===== src/rtl/counter_pkg.sv =====
// counter_pkg -- shared definitions for the modulus binary counter.
//   CNT_WIDTH_DEFAULT : default counter/data width
//   LIMIT_RST_ONES    : all-ones source for the limit register reset value
//                       (sliced to WIDTH by the user)
//   cnt_dir_e         : count direction, matches the up_down pin encoding
package counter_pkg;

    localparam int unsigned CNT_WIDTH_DEFAULT = 4;

    localparam logic [31:0] LIMIT_RST_ONES = 32'hFFFF_FFFF;

    typedef enum logic {
        CNT_DOWN = 1'b0,
        CNT_UP   = 1'b1
    } cnt_dir_e;

endpackage


===== src/rtl/counter_limit_reg.sv =====
// counter_limit_reg -- holds the modulus limit (highest count value).
//   clk, rst      : clock, async active-high reset (limit -> all ones)
//   limit_we_i    : write strobe
//   limit_in_i    : new limit value
//   limit_o       : registered limit
//   limit_eff_o   : limit in force for the current edge; a write takes
//                   effect for bound checks on the same edge it lands
module counter_limit_reg
    import counter_pkg::*;
#(
    parameter int unsigned WIDTH = CNT_WIDTH_DEFAULT
) (
    input  logic             clk,
    input  logic             rst,
    input  logic             limit_we_i,
    input  logic [WIDTH-1:0] limit_in_i,
    output logic [WIDTH-1:0] limit_o,
    output logic [WIDTH-1:0] limit_eff_o
);

    logic [WIDTH-1:0] limit_q;
    logic [WIDTH-1:0] limit_d;

    // The next-state value is exactly the effective limit for this edge.
    assign limit_d     = limit_we_i ? limit_in_i : limit_q;
    assign limit_o     = limit_q;
    assign limit_eff_o = limit_d;

    always_ff @(posedge clk or posedge rst) begin
        if (rst) begin
            limit_q <= LIMIT_RST_ONES[WIDTH-1:0];
        end else begin
            limit_q <= limit_d;
        end
    end

endmodule


===== src/rtl/counter_binary_mod.sv =====
// counter_binary_mod -- up/down counter over 0..limit with programmable
// modulus, clear, clamped preset, wrap pulse and sticky overflow flag.
//   clk, rst     : clock, async active-high reset
//   en           : count enable (clear/preset/limit_we are not gated)
//   clear        : sync clear (highest priority)
//   preset/d_in  : sync load, clamped to the effective limit
//   up_down      : 1 = up, 0 = down
//   limit_we/limit_in : modulus limit write
//   sat_mode     : 1 = saturate at bounds (only with COUNTER_SAT_EN)
//   ovf_clr      : clears ovf_sticky (a same-edge set wins)
//   d_out        : count value
//   tc           : combinational terminal count
//   wrap         : one-cycle pulse after a wrap/saturation edge
//   ovf_sticky   : sticky record of wrap/saturation events
// Build option: define COUNTER_SAT_EN to add the sat_mode port and
// saturating behaviour; otherwise the counter always wraps.
module counter_binary_mod
    import counter_pkg::*;
#(
    parameter int unsigned      WIDTH     = CNT_WIDTH_DEFAULT,
    parameter logic [WIDTH-1:0] RESET_VAL = '0
) (
    input  logic             clk,
    input  logic             rst,
    input  logic             en,
    input  logic             clear,
    input  logic             preset,
    input  logic             up_down,
    input  logic [WIDTH-1:0] d_in,
    input  logic             limit_we,
    input  logic [WIDTH-1:0] limit_in,
`ifdef COUNTER_SAT_EN
    input  logic             sat_mode,
`endif
    input  logic             ovf_clr,
    output logic [WIDTH-1:0] d_out,
    output logic             tc,
    output logic             wrap,
    output logic             ovf_sticky
);

    localparam logic [WIDTH-1:0] ONE = {{(WIDTH-1){1'b0}}, 1'b1};

    logic [WIDTH-1:0] cnt_q, cnt_d;
    logic             wrap_q, wrap_d;
    logic             ovf_q, ovf_d;
    logic [WIDTH-1:0] limit;
    logic [WIDTH-1:0] limit_eff;
    logic             sat_on;
    cnt_dir_e         dir;

    counter_limit_reg #(
        .WIDTH (WIDTH)
    ) u_limit (
        .clk         (clk),
        .rst         (rst),
        .limit_we_i  (limit_we),
        .limit_in_i  (limit_in),
        .limit_o     (limit),
        .limit_eff_o (limit_eff)
    );

`ifdef COUNTER_SAT_EN
    assign sat_on = sat_mode;
`else
    assign sat_on = 1'b0;
`endif

    assign dir = cnt_dir_e'(up_down);

    always_comb begin
        cnt_d  = cnt_q;
        wrap_d = 1'b0;
        if (clear) begin
            cnt_d = '0;
        end else if (preset) begin
            cnt_d = (d_in > limit_eff) ? limit_eff : d_in;
        end else begin
            if (en) begin
                if (dir == CNT_UP) begin
                    if (cnt_q == limit_eff) begin
                        wrap_d = 1'b1;
                        cnt_d  = sat_on ? cnt_q : '0;
                    end else begin
                        cnt_d = cnt_q + ONE;
                    end
                end else begin
                    if (cnt_q == '0) begin
                        wrap_d = 1'b1;
                        cnt_d  = sat_on ? cnt_q : limit_eff;
                    end else begin
                        cnt_d = cnt_q - ONE;
                    end
                end
            end
            // Shrinking the limit below the count pulls the count down to
            // the new limit; that is a correction, not a wrap event.
            if (limit_we && (cnt_d > limit_in)) begin
                cnt_d  = limit_in;
                wrap_d = 1'b0;
            end
        end
    end

    // Set has priority over clear so a same-edge event is never lost.
    assign ovf_d = wrap_d | (ovf_q & ~ovf_clr);

    always_ff @(posedge clk or posedge rst) begin
        if (rst) begin
            cnt_q  <= RESET_VAL;
            wrap_q <= 1'b0;
            ovf_q  <= 1'b0;
        end else begin
            cnt_q  <= cnt_d;
            wrap_q <= wrap_d;
            ovf_q  <= ovf_d;
        end
    end

    assign d_out      = cnt_q;
    assign wrap       = wrap_q;
    assign ovf_sticky = ovf_q;
    assign tc         = ((dir == CNT_UP)   && (cnt_q == limit)) ||
                        ((dir == CNT_DOWN) && (cnt_q == '0));

endmodule

===== config.mk =====
export PLATFORM = asap7
export DESIGN_NAME = counter_binary_mod
export DESIGN_NICKNAME = d
export VERILOG_FILES = /design/src/rtl/counter_pkg.sv /design/src/rtl/counter_limit_reg.sv /design/src/rtl/counter_binary_mod.sv
export SDC_FILE = /design/constraint.sdc
export NUM_CORES = 1
export LEC_CHECK = 0
export ABC_AREA = 1
export BUFFER_PORTS_ARGS = -buffer_cell BUFx4_ASAP7_75t_R
export CAP_MARGIN = 20
export CELL_PAD_IN_SITES_DETAIL_PLACEMENT = 1
export CELL_PAD_IN_SITES_GLOBAL_PLACEMENT = 2
export CORE_AREA = 2 2 9.9 10.1
export CORNER = BC
export DETAILED_ROUTE_END_ITERATION = 6
export DIE_AREA = 0 0 11.9 12.1
export MAX_ROUTING_LAYER = M5
export PLACE_DENSITY_LB_ADDON = 0.1
export SLEW_MARGIN = 20
export SYNTH_ARGS = -nofsm -noshare
export SYNTH_HDL_FRONTEND = slang
export SYNTH_HIERARCHICAL = 1
export SYNTH_MINIMUM_KEEP_SIZE = 0
export SYNTH_SLANG_ARGS = --single-unit

===== constraint.sdc =====
# times in ps, capacitances in fF
create_clock -name clk -period 220 [get_ports clk]
set_clock_uncertainty 15 [all_clocks]
set_input_delay 33 -clock clk [delete_from_list [all_inputs] [get_ports clk]]
set_output_delay 33 -clock clk [all_outputs]
set_load 2 [all_outputs]

# Word level (Yosys, flattened, before mapping)
# Index checks and enable logic that the tools add are counted.
# Widths: inputs -> output; s select.
# op_classes
addsub	2
magnitude_cmp	2
n_eq_ne	2
muxes	18
n_bitwise	4
reduce_logical	5
# ops
operator	count
$mux 4	11
$eq 4x4->1	2
$gt 4x4->1	2
$mux 1	7
$add 4x1->4 const B	1
$logic_not 4->1	1
$sub 4x1->4 const B	1
$logic_and 1x1->1	3
$not 1->1	2
$and 1x1->1	1
$logic_or 1x1->1	1
$or 1x1->1	1
# word_totals
reg_bits	10
output_inout_bits	7
elab_cells	37

# Logic depth before layout (Yosys ltp)
# Gate-level depths: netlist of run 1.
# logic_depth
word_depth	13
mapped_depth	15

# Hierarchy
# The synthesis of run 1 kept the hierarchy.
# modules_own_cells
module	instances	cells_each	area_per_inst_um2	seq_area_each_um2
counter_binary_mod	1	148	16.505	2.274
counter_limit_reg	1	19	3.091	1.516

# Worst setup path before layout of run 1
# No wires, ideal clock.
# synth_path
kind	in2reg
from	input limit_we
to	register cnt_q[0] (netlist: d_out[0])
arrival_time_ps	215.7
t_required_ps	190.0
setup_slack_ps	-25.7
cell_stages	13
path_buffers	1
cell_sequence	BUFx12f -> NAND2x2 -> OAI21x1 -> XNOR2x1 -> NOR2x1 -> AOI21x1 -> AOI21x1 -> NOR3x1 -> AOI21x1 -> OAI21x1 -> NAND2x1 -> AOI21x1 -> AOI21x1
# synth_via
elab_chain_len	12
# synth_lines
element	line_no	source
start: declaration	counter_binary_mod.sv:30	input logic limit_we,
$mux 4 (*)	counter_limit_reg.sv:25	assign limit_d = limit_we_i ? limit_in_i : limit_q;
net limit_eff[1]	counter_binary_mod.sv:48	logic [WIDTH-1:0] limit_eff;
$eq 4x4->1	counter_binary_mod.sv:81	if (cnt_q == limit_eff) begin
$mux 4	counter_binary_mod.sv:81	
$mux 4	counter_binary_mod.sv:80	if (dir == CNT_UP) begin
$mux 4	counter_binary_mod.sv:79	if (en) begin
$mux 4	counter_binary_mod.sv:76	end else if (preset) begin
$mux 4	counter_binary_mod.sv:74	if (clear) begin
$gt 4x4->1	counter_binary_mod.sv:98	if (limit_we && (cnt_d > limit_in)) begin
$logic_and 1x1->1	counter_binary_mod.sv:98	
$mux 4	counter_binary_mod.sv:98	
$mux 4 (*)	counter_binary_mod.sv:76	
$mux 4 (*)	counter_binary_mod.sv:74	
net cnt_d[0]	counter_binary_mod.sv:44	logic [WIDTH-1:0] cnt_q, cnt_d;
end signal: assignment	counter_binary_mod.sv:114	cnt_q <= cnt_d;
end: declaration	counter_binary_mod.sv:44	
# The timed path passes the listed nets; every way through them passes the cells marked *. The select of a mux whose other input is x is not followed.

# Worst setup path after layout of run 1
# layout_path
from	register u_limit.limit_q[1] (netlist: u_limit/limit_o[1])
to	register ovf_q (netlist: ovf_sticky)
# layout_via
elab_chain_len	13
# layout_lines
element	line_no	source
start: declaration	counter_limit_reg.sv:21	logic [WIDTH-1:0] limit_q;
start signal: assignment	counter_limit_reg.sv:31	limit_q <= LIMIT_RST_ONES[WIDTH-1:0];
start signal: assignment	counter_limit_reg.sv:33	limit_q <= limit_d;
$mux 4 (*)	counter_limit_reg.sv:25	
net limit_eff[1]	counter_binary_mod.sv:48	
$eq 4x4->1	counter_binary_mod.sv:81	
$mux 4	counter_binary_mod.sv:81	
$mux 4	counter_binary_mod.sv:80	
$mux 4	counter_binary_mod.sv:79	
$mux 4	counter_binary_mod.sv:76	
$mux 4	counter_binary_mod.sv:74	
$gt 4x4->1	counter_binary_mod.sv:98	
$logic_and 1x1->1	counter_binary_mod.sv:98	
$mux 1 (*)	counter_binary_mod.sv:98	
$mux 1 (*)	counter_binary_mod.sv:76	
$mux 1 (*)	counter_binary_mod.sv:74	
net wrap_d	counter_binary_mod.sv:45	logic wrap_q, wrap_d;
$or 1x1->1 (*)	counter_binary_mod.sv:106	assign ovf_d = wrap_d | (ovf_q & ~ovf_clr);
net ovf_d	counter_binary_mod.sv:46	logic ovf_q, ovf_d;
end signal: assignment	counter_binary_mod.sv:116	ovf_q <= ovf_d;
end: declaration	counter_binary_mod.sv:46	
# Marked as above.

==> impl_metrics.csv, run 1 <==
group,metric,value,unit
status,violations,"negative setup slack",
critical_path,cp_max_fo,4,
placed_design,gp_congestion,0.591,
sta,setup_ws,-31.4,ps
sta,rsz0062_at_grt,"true",
layout,area_delta_synth_final,40.7,%
route,avgViaCountPerCell,5.38,
sta,fin_crit_sh,114,%
layout,final_util,45.0,%
power_and_ir_drop,power_density,12600,nW/um2
placed_design,portBuffers,22,
critical_path,worst_ep_required_time,221,ps
clock_tree,clk_latency,29,ps
critical_path,critPathMaxStageDelay,48,ps
yosys,synthCells,167,
layout,layout_common_cells,"39 x BUFx3, 29 x INVx1, 23 x AOI21x1, 21 x BUFx4, 19 x OAI21x1",
layout,final_common_cell,"BUFx3",
sta,hold_slack,9.70,ps
yosys,ys_async_sr_fraction,100,%
sta,finalSetupViolCount,7,
floorplan,coreArea,61.3,um2
clock_tree,ctsLongestPathBuffers,2,
clock_tree,cts_root_buf,"BUFx2",
power_and_ir_drop,p_total,0.347,mW
status,outcome,"complete, but fails checks",
sta,min_period,251,ps
floorplan,die_area,144,um2
critical_path,setup.worst_path.class,"register to register",
sta,tightest_slew,41.1,ps
critical_path,critical-path-slowest-cell,"DFFASRHQNx1",
route,wl_per_cell,1.77,um
sta,hold_viol_final,0,
critical_path,path_cells,"OAI21x1 > BUFx3 > XOR2x2 > NAND2x1 > OAI21x1 > OAI21x1 > AOI21x1 > AOI21x1 > NAND2x1 > AOI21x1 > NOR2x2 > AO21x2",
yosys,synthFlopType,"DFFASRHQNx1",
sta,fmax,3.98,GHz
critical_path,arrival,252,ps
layout,n_antenna_cell,0,
route,drt-pass1-iter-count,3,
global_routing,grt_use_total,5.91,%
layout,drive_gt1_share,42.1,%
power_and_ir_drop,ir_drop,1540,uV
floorplan,die_w,11.9,um
min_path,hold_class,"primary input to register",
floorplan,start_util,32.0,%
yosys,ys_types,31,
clock_tree,clkTransAtPathRegs,13,ps
global_routing,grt_max_degree,12,
yosys,ys_seq_area_share,19.3,%
route,drtAntennaViolNets,0,
sta,slew_violations,0,
route,via_count,1602,
yosys,ys_seq_elements,10,
clock_tree,clock_sinks,10,
global_routing,grt_pass1_wl,829,um
flow_run,drv_cap,0,
global_routing,grt_pass1_vias,1646,
floorplan,ios,23,
floorplan,die_h,12.1,um
layout,fillerInstances,453,
route,wirelength,526,um
clock_tree,cts_inserted_buffers,3,
power_and_ir_drop,leakagePower,15.9,nW
global_routing,overflow,0,
placed_design,dp_hpwl,459,um
placed_design,pre_cts_slack,-57.5,ps
route,drc_errors,0,
clock_tree,h-tree-depth,1,
clock_tree,cts_tree,"built",
layout,nets,258,
critical_path,start_kind,"register",
floorplan,row_count,29,
yosys,synth_warnings,33,
critical_path,cp-end-kind,"register",
yosys,syn_area,19.6,um2
route,first_iter_violations,15,
sta,slew_headroom,87.2,%
yosys,avgSynthCellArea,0.117,um2
worst paths after layout:
kind                                          from            endpoint  slack [ps]  depth (start not counted)
max in group asynchronous                      rst  u_limit/limit_o[0]         157                          3
worst min-delay path                        preset            d_out[2]          10                          3
min in group asynchronous                      rst  u_limit/limit_o[3]          13                          3
worst max-delay path            u_limit/limit_o[1]          ovf_sticky         -31                         12
worst max register to register  u_limit/limit_o[1]          ovf_sticky         -31                         12
worst min register to register          ovf_sticky          ovf_sticky          35                          2
sequential cells by signal, summed over array words and instances, names as in the netlist:
| signal | flops |
|---|---|
| d_out | 4 |
| ovf_sticky | 1 |
| wrap | 1 |
| u_limit/limit_o | 4 |
logic make-up (layout without fill, tap and decap cells):
family          after synthesis  in the layout  share of synthesized area (%)
flops                        10             10                           19.3
other cells                   2             10                          0.446
buf+inv                      42            107                           13.5
xor+xnor                     13             13                           11.1
compound gates               59             59                           34.1
simple gates                 41             41                           21.5
metal layers:
layer | global-route usage, % | vias up | part of all wire, % | wire length [um]
M1 | - | 655 | - | -
M2 | 9.31 | 874 | 37 | 195
M3 | 10.0 | 56 | 53 | 279
M4 | 1.44 | 17 | 6.7 | 35
M5 | 0.953 | 0 | 2.7 | 14
M6 | - | 0 | 0 | 0
M7 | - | - | 0 | 0
metrics by stage:
step | setup TNS, ps | area, um2 | instances
floorplan | -109 | 19.9 | 175
global placement | -305 | 26.0 | 281
detailed placement | -317 | 26.0 | 281
CTS | -172 | 27.1 | 293
global route | -236 | 27.6 | 298
finish | -168 | 27.6 | 298
final cells by class:
cell class | count | area [um2] | area share (%)
clock buffer | 3 | 0.219 | 0.793
inverter | 35 | 1.63 | 5.92
multi-input combinational | 113 | 13.1 | 47.4
sequential | 10 | 3.79 | 13.7
tap | 58 | 1.69 | 6.13
tie | 10 | 0.437 | 1.59
timing repair buffer | 69 | 6.74 | 24.4
power breakdown:
part / switching [mW] / internal, mW / total, mW
clock: 0.0216 / 0.0183 / 0.0400
combinational: 0.125 / 0.121 / 0.247
sequential: 0.00454 / 0.0561 / 0.0606
critical path, delay by kind of cell, from the launching register on:
family / cells / cell delay (ps)
and+or+nand+nor: 3 / 30
DFF: 1 / 48
buffers and inverters: 1 / 18
AOI/OAI and AO/OA: 7 / 102
xor gates and xnor gates: 1 / 24
Yosys cell counts (2+ instances only):
cell type	number	area, um2
XOR2x2	7	1.12
AO22x1	2	0.262
INVx2	3	0.175
NOR2x2	2	0.292
AO21x1	9	0.787
NOR2x1	11	0.962
AOI21x1	23	2.68
TIEHIx1	2	0.0875
NAND2x2	6	0.875
XNOR2x1	5	0.875
AND2x2	3	0.262
INVx1	31	1.36
NAND2x1	14	1.22
NOR3x1	2	0.321
BUFx6f	4	0.583
DFFASRHQNx1	10	3.79
OAI21x1	19	2.22
timing repair:
action | in CTS | in global routing
hold endpoints to repair | 0 | 4
setup endpoints to repair | 7 | 7
setup buffers | 9 | 4
hold buffers | 0 | 1
gates resized for setup | 2 | 2
pin swaps | 14 | 6
Power figures use the tool's default switching activity.
==> run 2: changes to the inputs <==
--- a/config.mk
+++ b/config.mk
@@ -10,10 +10,11 @@
 export CAP_MARGIN = 20
 export CELL_PAD_IN_SITES_DETAIL_PLACEMENT = 1
 export CELL_PAD_IN_SITES_GLOBAL_PLACEMENT = 2
-export CORE_AREA = 2 2 9.9 10.1
+export CORE_AREA = 2 2 11 11.2
 export CORNER = BC
+export CTS_BUF_LIST = BUFx16f_ASAP7_75t_R
 export DETAILED_ROUTE_END_ITERATION = 6
-export DIE_AREA = 0 0 11.9 12.1
+export DIE_AREA = 0 0 13 13.2
 export MAX_ROUTING_LAYER = M5
 export PLACE_DENSITY_LB_ADDON = 0.1
 export SLEW_MARGIN = 20
==> run 2 against run 1 <==
Effect of this change:
- the run still ends with negative setup slack unresolved
- power up 31%
- flip-flop and latch count did not move
- first-iteration DRC count up 40%
- non-clock buffer count down 7
- utilization is 9.9 points lower
- fmax rose by 0.63%
- via count is 4.3% lower
- cell count rose by 0.34%
- critical path type unchanged
- critical endpoint is now d_out[1]
==> impl_metrics.csv, run 2 (synthesis results as in run 1) <==
group,metric,value,unit
clock_tree,clk_latency,27,ps
clock_tree,cts_tree,"built",
sta,slew_violations,0,
route,drtAntennaViolNets,0,
floorplan,row_count,33,
placed_design,gp_congestion,0.640,
route,wirelength,527,um
power_and_ir_drop,seqPwrFrac,13.4,%
power_and_ir_drop,power_frac_comb,52.4,%
critical_path,arrival,256,ps
placed_design,dp_hpwl,473,um
sta,fmax,4.00,GHz
layout,drive_gt1_share,40.3,%
floorplan,coreArea,79.4,um2
critical_path,cp_max_fo,5,
layout,final_area,27.9,um2
global_routing,grt_max_degree,12,
route,first_iter_violations,21,
placed_design,portBuffers,22,
route,wl_m3,255,um
power_and_ir_drop,p_clk_share,34.2,%
status,outcome,"complete, but fails checks",
layout,layout_common_cells,"35 x BUFx3, 29 x INVx1, 23 x AOI21x1, 20 x BUFx4, 19 x OAI21x1",
clock_tree,cts_inserted_buffers,3,
sta,fin_crit_sh,114,%
global_routing,grt_use_total,4.91,%
clock_tree,clkTransAtPathRegs,6,ps
clock_tree,clock_sinks,10,
sta,hold_viol_final,0,
min_path,hold_class,"primary input to asynchronous set/reset pin",
sta,setup-tns-final,-149,ps
global_routing,overflow,0,
sta,rsz0062_at_grt,"true",
power_and_ir_drop,ir_drop,4270,uV
placed_design,place_inst,292,
sta,min_period,250,ps
floorplan,ios,23,
clock_tree,cts_root_buf,"BUFx16f",
global_routing,grt_pass1_wl,816,um
sta,setup_ws,-29.8,ps
floorplan,die_w,13,um
clock_tree,h-tree-depth,1,
route,wl_m4,30,um
layout,final_common_cell,"BUFx3",
floorplan,die_area,172,um2
sta,slew_headroom,86.7,%
global_routing,grt_pass1_vias,1567,
floorplan,die_h,13.2,um
power_and_ir_drop,p_total,0.454,mW
critical_path,worst_ep_required_time,226,ps
layout,area_delta_synth_final,42.3,%
layout,fin_cells,299,
route,drt-pass1-iter-count,2,
layout,nets,251,
layout,fillerInstances,493,
placed_design,pre_cts_slack,-56.5,ps
critical_path,setup.worst_path.class,"register to register",
power_and_ir_drop,power_density,16300,nW/um2
power_and_ir_drop,power.internal,0.294,mW
sta,tightest_slew,42.5,ps
layout,n_antenna_cell,0,
status,violations,"negative setup slack",
clock_tree,ctsLongestPathBuffers,2,
route,via_count,1533,
critical_path,cp-end-kind,"register",
flow_run,drv_cap,0,
route,drt-m2-wl,226,um
route,wl_per_cell,1.76,um
critical_path,start_kind,"register",
power_and_ir_drop,swShare,35.1,%
route,drc_errors,0,
sta,finalSetupViolCount,7,
route,avgViaCountPerCell,5.13,
floorplan,start_util,24.7,%
power_and_ir_drop,leakagePower,16.2,nW
power_and_ir_drop,switching_power,0.159,mW
placed_design,post_dp_cell_area,26.5,um2
==> run 2: cell count changes in the layout (fill, tap and decap cells not counted), sizes merged <==
cell,previous run,this run
BUF,72,65
==> run 2: cell type report <==
| cell class | instances | area, um2 | share of cell area (%) |
|---|---|---|---|
| clock buffer | 3 | 0.962 | 3.45 |
| inverter | 35 | 1.63 | 5.86 |
| multi-input combinational | 113 | 13.1 | 46.9 |
| sequential | 10 | 3.79 | 13.6 |
| tap | 66 | 1.92 | 6.90 |
| tie | 10 | 0.437 | 1.57 |
| timing repair buffer | 62 | 6.07 | 21.8 |
==> run 2: critical path, stage by stage (launching register included) <==
cell         delay, ps
DFFASRHQNx1         46
OAI21x1             26
XNOR2x1             21
NOR2x1              11
AOI21x1             20
BUFx3               18
AOI21x1              8
AOI21x1             18
AOI21x1             13
OAI21x1             11
NAND2x1             13
NAND2x1             14
AOI21x1              8
==> run 2: worst paths after layout <==
check	start	endpoint	slack (ps)	depth (start not counted)
setup / recovery	u_limit/limit_o[1]	d_out[1]	-30	12
hold / removal	rst	d_out[3]	4	2
setup reg to reg	u_limit/limit_o[1]	d_out[1]	-30	12
hold reg to reg	ovf_sticky	ovf_sticky	36	2
max in group asynchronous	rst	u_limit/limit_o[1]	165	2
min in group clk	preset	d_out[0]	14	3
==> run 2: timing repair <==
item | CTS | global route
pin swaps | 11 | 12
gates resized for setup | 2 | 2
hold buffers | 0 | 0
setup endpoints to repair | 7 | 7
endpoints found under the hold margin | 0 | 0
setup buffers | 3 | 1
==> run 2: per-layer routing <==
metal,global-route usage (%),share of wire (%),up-vias
M1,-,-,641
M2,8.55,43,832
M3,7.66,48,49
M4,1.10,5.7,11
M5,0.884,2.7,0
M6,-,0,0
M7,-,0,-
==> run 2: metrics by stage <==
step | hold slack (ps) | util (%)
floorplan | 14.8 | -
global placement | 33.0 | 33.4
detailed placement | 33.0 | 33.4
CTS | 3.63 | 35.0
global route | 4.63 | 35.1
finish | 4.31 | 35.1
==> run 2: power by group through the flow <==
stage	registers [mW]	clock network (mW)	logic, mW
after global placement	0.0615	0	0.233
after detailed placement	0.0616	0	0.233
after floorplan	0.0605	0	0.162
after CTS	0.0611	0.156	0.238
final	0.0607	0.155	0.238
after global routing	0.0612	0.158	0.249
==> run 3: changes to the inputs <==
--- a/config.mk
+++ b/config.mk
@@ -10,11 +10,11 @@
 export CAP_MARGIN = 20
 export CELL_PAD_IN_SITES_DETAIL_PLACEMENT = 1
 export CELL_PAD_IN_SITES_GLOBAL_PLACEMENT = 2
-export CORE_AREA = 2 2 11 11.2
+export CORE_AREA = 1 1 10 10.2
 export CORNER = BC
 export CTS_BUF_LIST = BUFx16f_ASAP7_75t_R
 export DETAILED_ROUTE_END_ITERATION = 6
-export DIE_AREA = 0 0 13 13.2
+export DIE_AREA = 0 0 11 11.2
 export MAX_ROUTING_LAYER = M5
 export PLACE_DENSITY_LB_ADDON = 0.1
 export SLEW_MARGIN = 20
==> run 3 against run 2 <==
Effect of this change:
- the flow still finishes with violations (negative setup slack)
- non-clock buffer count increased by 17
- power rose by 6.5%
- critical path depth unchanged
- critical endpoint is now ovf_sticky
- clock-buffer cell count stayed put
- setup slack better by 4.3 ps
- flip-flop and latch count unchanged
- cell area rose by 6.2%
- global-route usage grew 2.5 points
- hold slack worse by 1.6 ps
- via count increased by 6.7%
==> impl_metrics.csv, run 3 (synthesis results as in run 1) <==
group,metric,value,unit
status,outcome,"complete, but fails checks",
status,violations,"negative setup slack",
layout,nets,268,
critical_path,arrival,254,ps
clock_tree,cts_root_buf,"BUFx16f",
critical_path,crit_start,"u_limit/limit_o[1]",
route,wl_per_cell,1.66,um
layout,layout_common_cells,"49 x BUFx3, 29 x INVx1, 23 x AOI21x1, 20 x BUFx4, 19 x OAI21x1",
sta,rsz0062_at_grt,"true",
floorplan,die_area,123,um2
critical_path,worst_ep_required_time,228,ps
global_routing,grt_use_total,7.38,%
floorplan,start_util,24.5,%
power_and_ir_drop,power_density,16300,nW/um2
placed_design,post_dp_cell_area,27.1,um2
layout,final_area,29.6,um2
power_and_ir_drop,leakagePower,17.6,nW
layout,final_util,37.1,%
critical_path,start_kind,"register",
route,drtAntennaViolNets,0,
min_path,hold_class,"primary input to asynchronous set/reset pin",
route,drc_errors,0,
power_and_ir_drop,ir_drop,6490,uV
sta,fin_crit_sh,112,%
floorplan,die_h,11.2,um
flow_run,drv_cap,0,
critical_path,cp-end-kind,"register",
layout,area_delta_synth_final,51.0,%
clock_tree,clock_sinks,10,
global_routing,grt_pass1_wl,872,um
clock_tree,clkTransAtPathRegs,7,ps
layout,drive_gt1_share,44.6,%
placed_design,gp_congestion,0.580,
sta,tightest_slew,39.4,ps
global_routing,grt_max_degree,12,
floorplan,ios,23,
placed_design,place_inst,298,
critical_path,setup.worst_path.class,"register to register",
global_routing,overflow,0,
route,first_iter_violations,6,
floorplan,coreArea,79.9,um2
route,avgViaCountPerCell,5.16,
floorplan,die_w,11,um
sta,slew_headroom,87.7,%
sta,finalSetupViolCount,7,
sta,setup_ws,-25.5,ps
layout,final_common_cell,"BUFx3",
layout,n_antenna_cell,0,
placed_design,portBuffers,22,
layout,fin_cells,317,
critical_path,reg2reg_from,"u_limit/limit_o[1]",
floorplan,row_count,33,
critical_path,cp_max_fo,4,
clock_tree,cts_tree,"built",
global_routing,grt_pass1_vias,1755,
sta,hold_slack,2.76,ps
clock_tree,cts_inserted_buffers,3,
clock_tree,clk_latency,28,ps
clock_tree,ctsLongestPathBuffers,2,
placed_design,dp_hpwl,468,um
sta,slew_violations,0,
sta,fmax,4.07,GHz
route,wirelength,526,um
sta,hold_viol_final,0,
clock_tree,h-tree-depth,1,
sta,min_period,246,ps
route,drt-pass1-iter-count,2,
route,via_count,1636,
run 3: changes by cell type in the layout (fill, tap and decap cells not counted), sizes merged:
| cell | change |
|---|---|
| BUF | +17 |
| INV | +1 |
run 3: critical path: stages, from the launching register on:
cell and delay, ps:
DFFASRHQNx1 44, OAI21x1 20, BUFx6f 17, XOR2x2 20
NAND2x1 9, OAI21x1 13, OAI21x1 13, AOI21x1 12
OAI21x1 13, NAND2x1 8, AOI21x1 21, NOR2x2 14
AO21x2 19
run 3: cell type report:
class,instances,area [um2]
multi-input combinational,113,13.1
timing repair buffer,79,7.73
clock inverter,1,0.0583
fill,514,50.3
sequential,10,3.79
clock buffer,3,0.962
tie,10,0.437
tap,66,1.92
inverter,35,1.63
run 3: layer usage:
layer	GRT usage (%)	wire, um	up-vias
M7	-	0	-
M5	1.65	17	0
M4	0.714	13	15
M2	12.5	222	902
M1	-	-	676
M6	-	0	0
M3	12.4	272	43
run 3: power by group:
part	switching [mW]	leakage, nW	internal [mW]
clock	0.0366	1.01	0.125
combinational	0.128	15.5	0.133
sequential	0.00364	1.10	0.0566
total	0.168	17.6	0.315
run 3: what timing repair did:
action	4_1_cts	5_1_grt
setup buffers	14	1
setup endpoints to repair	7	7
resized for setup	3	1
hold buffers	0	0
pin swaps	16	10
run 3: path summary, 6_finish.rpt:
| kind | depth (start not counted) | to | slack (ps) |
|---|---|---|---|
| max in group asynchronous | 2 | u_limit/limit_o[3] | 162 |
| min reg2reg | 2 | ovf_sticky | 35 |
| min | 2 | d_out[1] | 3 |
| max | 12 | ovf_sticky | -26 |
| min in group clk | 3 | d_out[1] | 14 |
| max reg2reg | 12 | ovf_sticky | -26 |
run 3: stage by stage:
step           total power [mW]  setup TNS (ps)  worst slack, ps
2_1_floorplan             0.223            -109            -25.2
3_3_place_gp              0.301            -303            -57.0
3_5_place_dp              0.302            -322            -60.2
4_1_cts                   0.485            -130            -25.1
5_1_grt                   0.502            -194            -35.1
6_report                  0.483            -132            -25.5
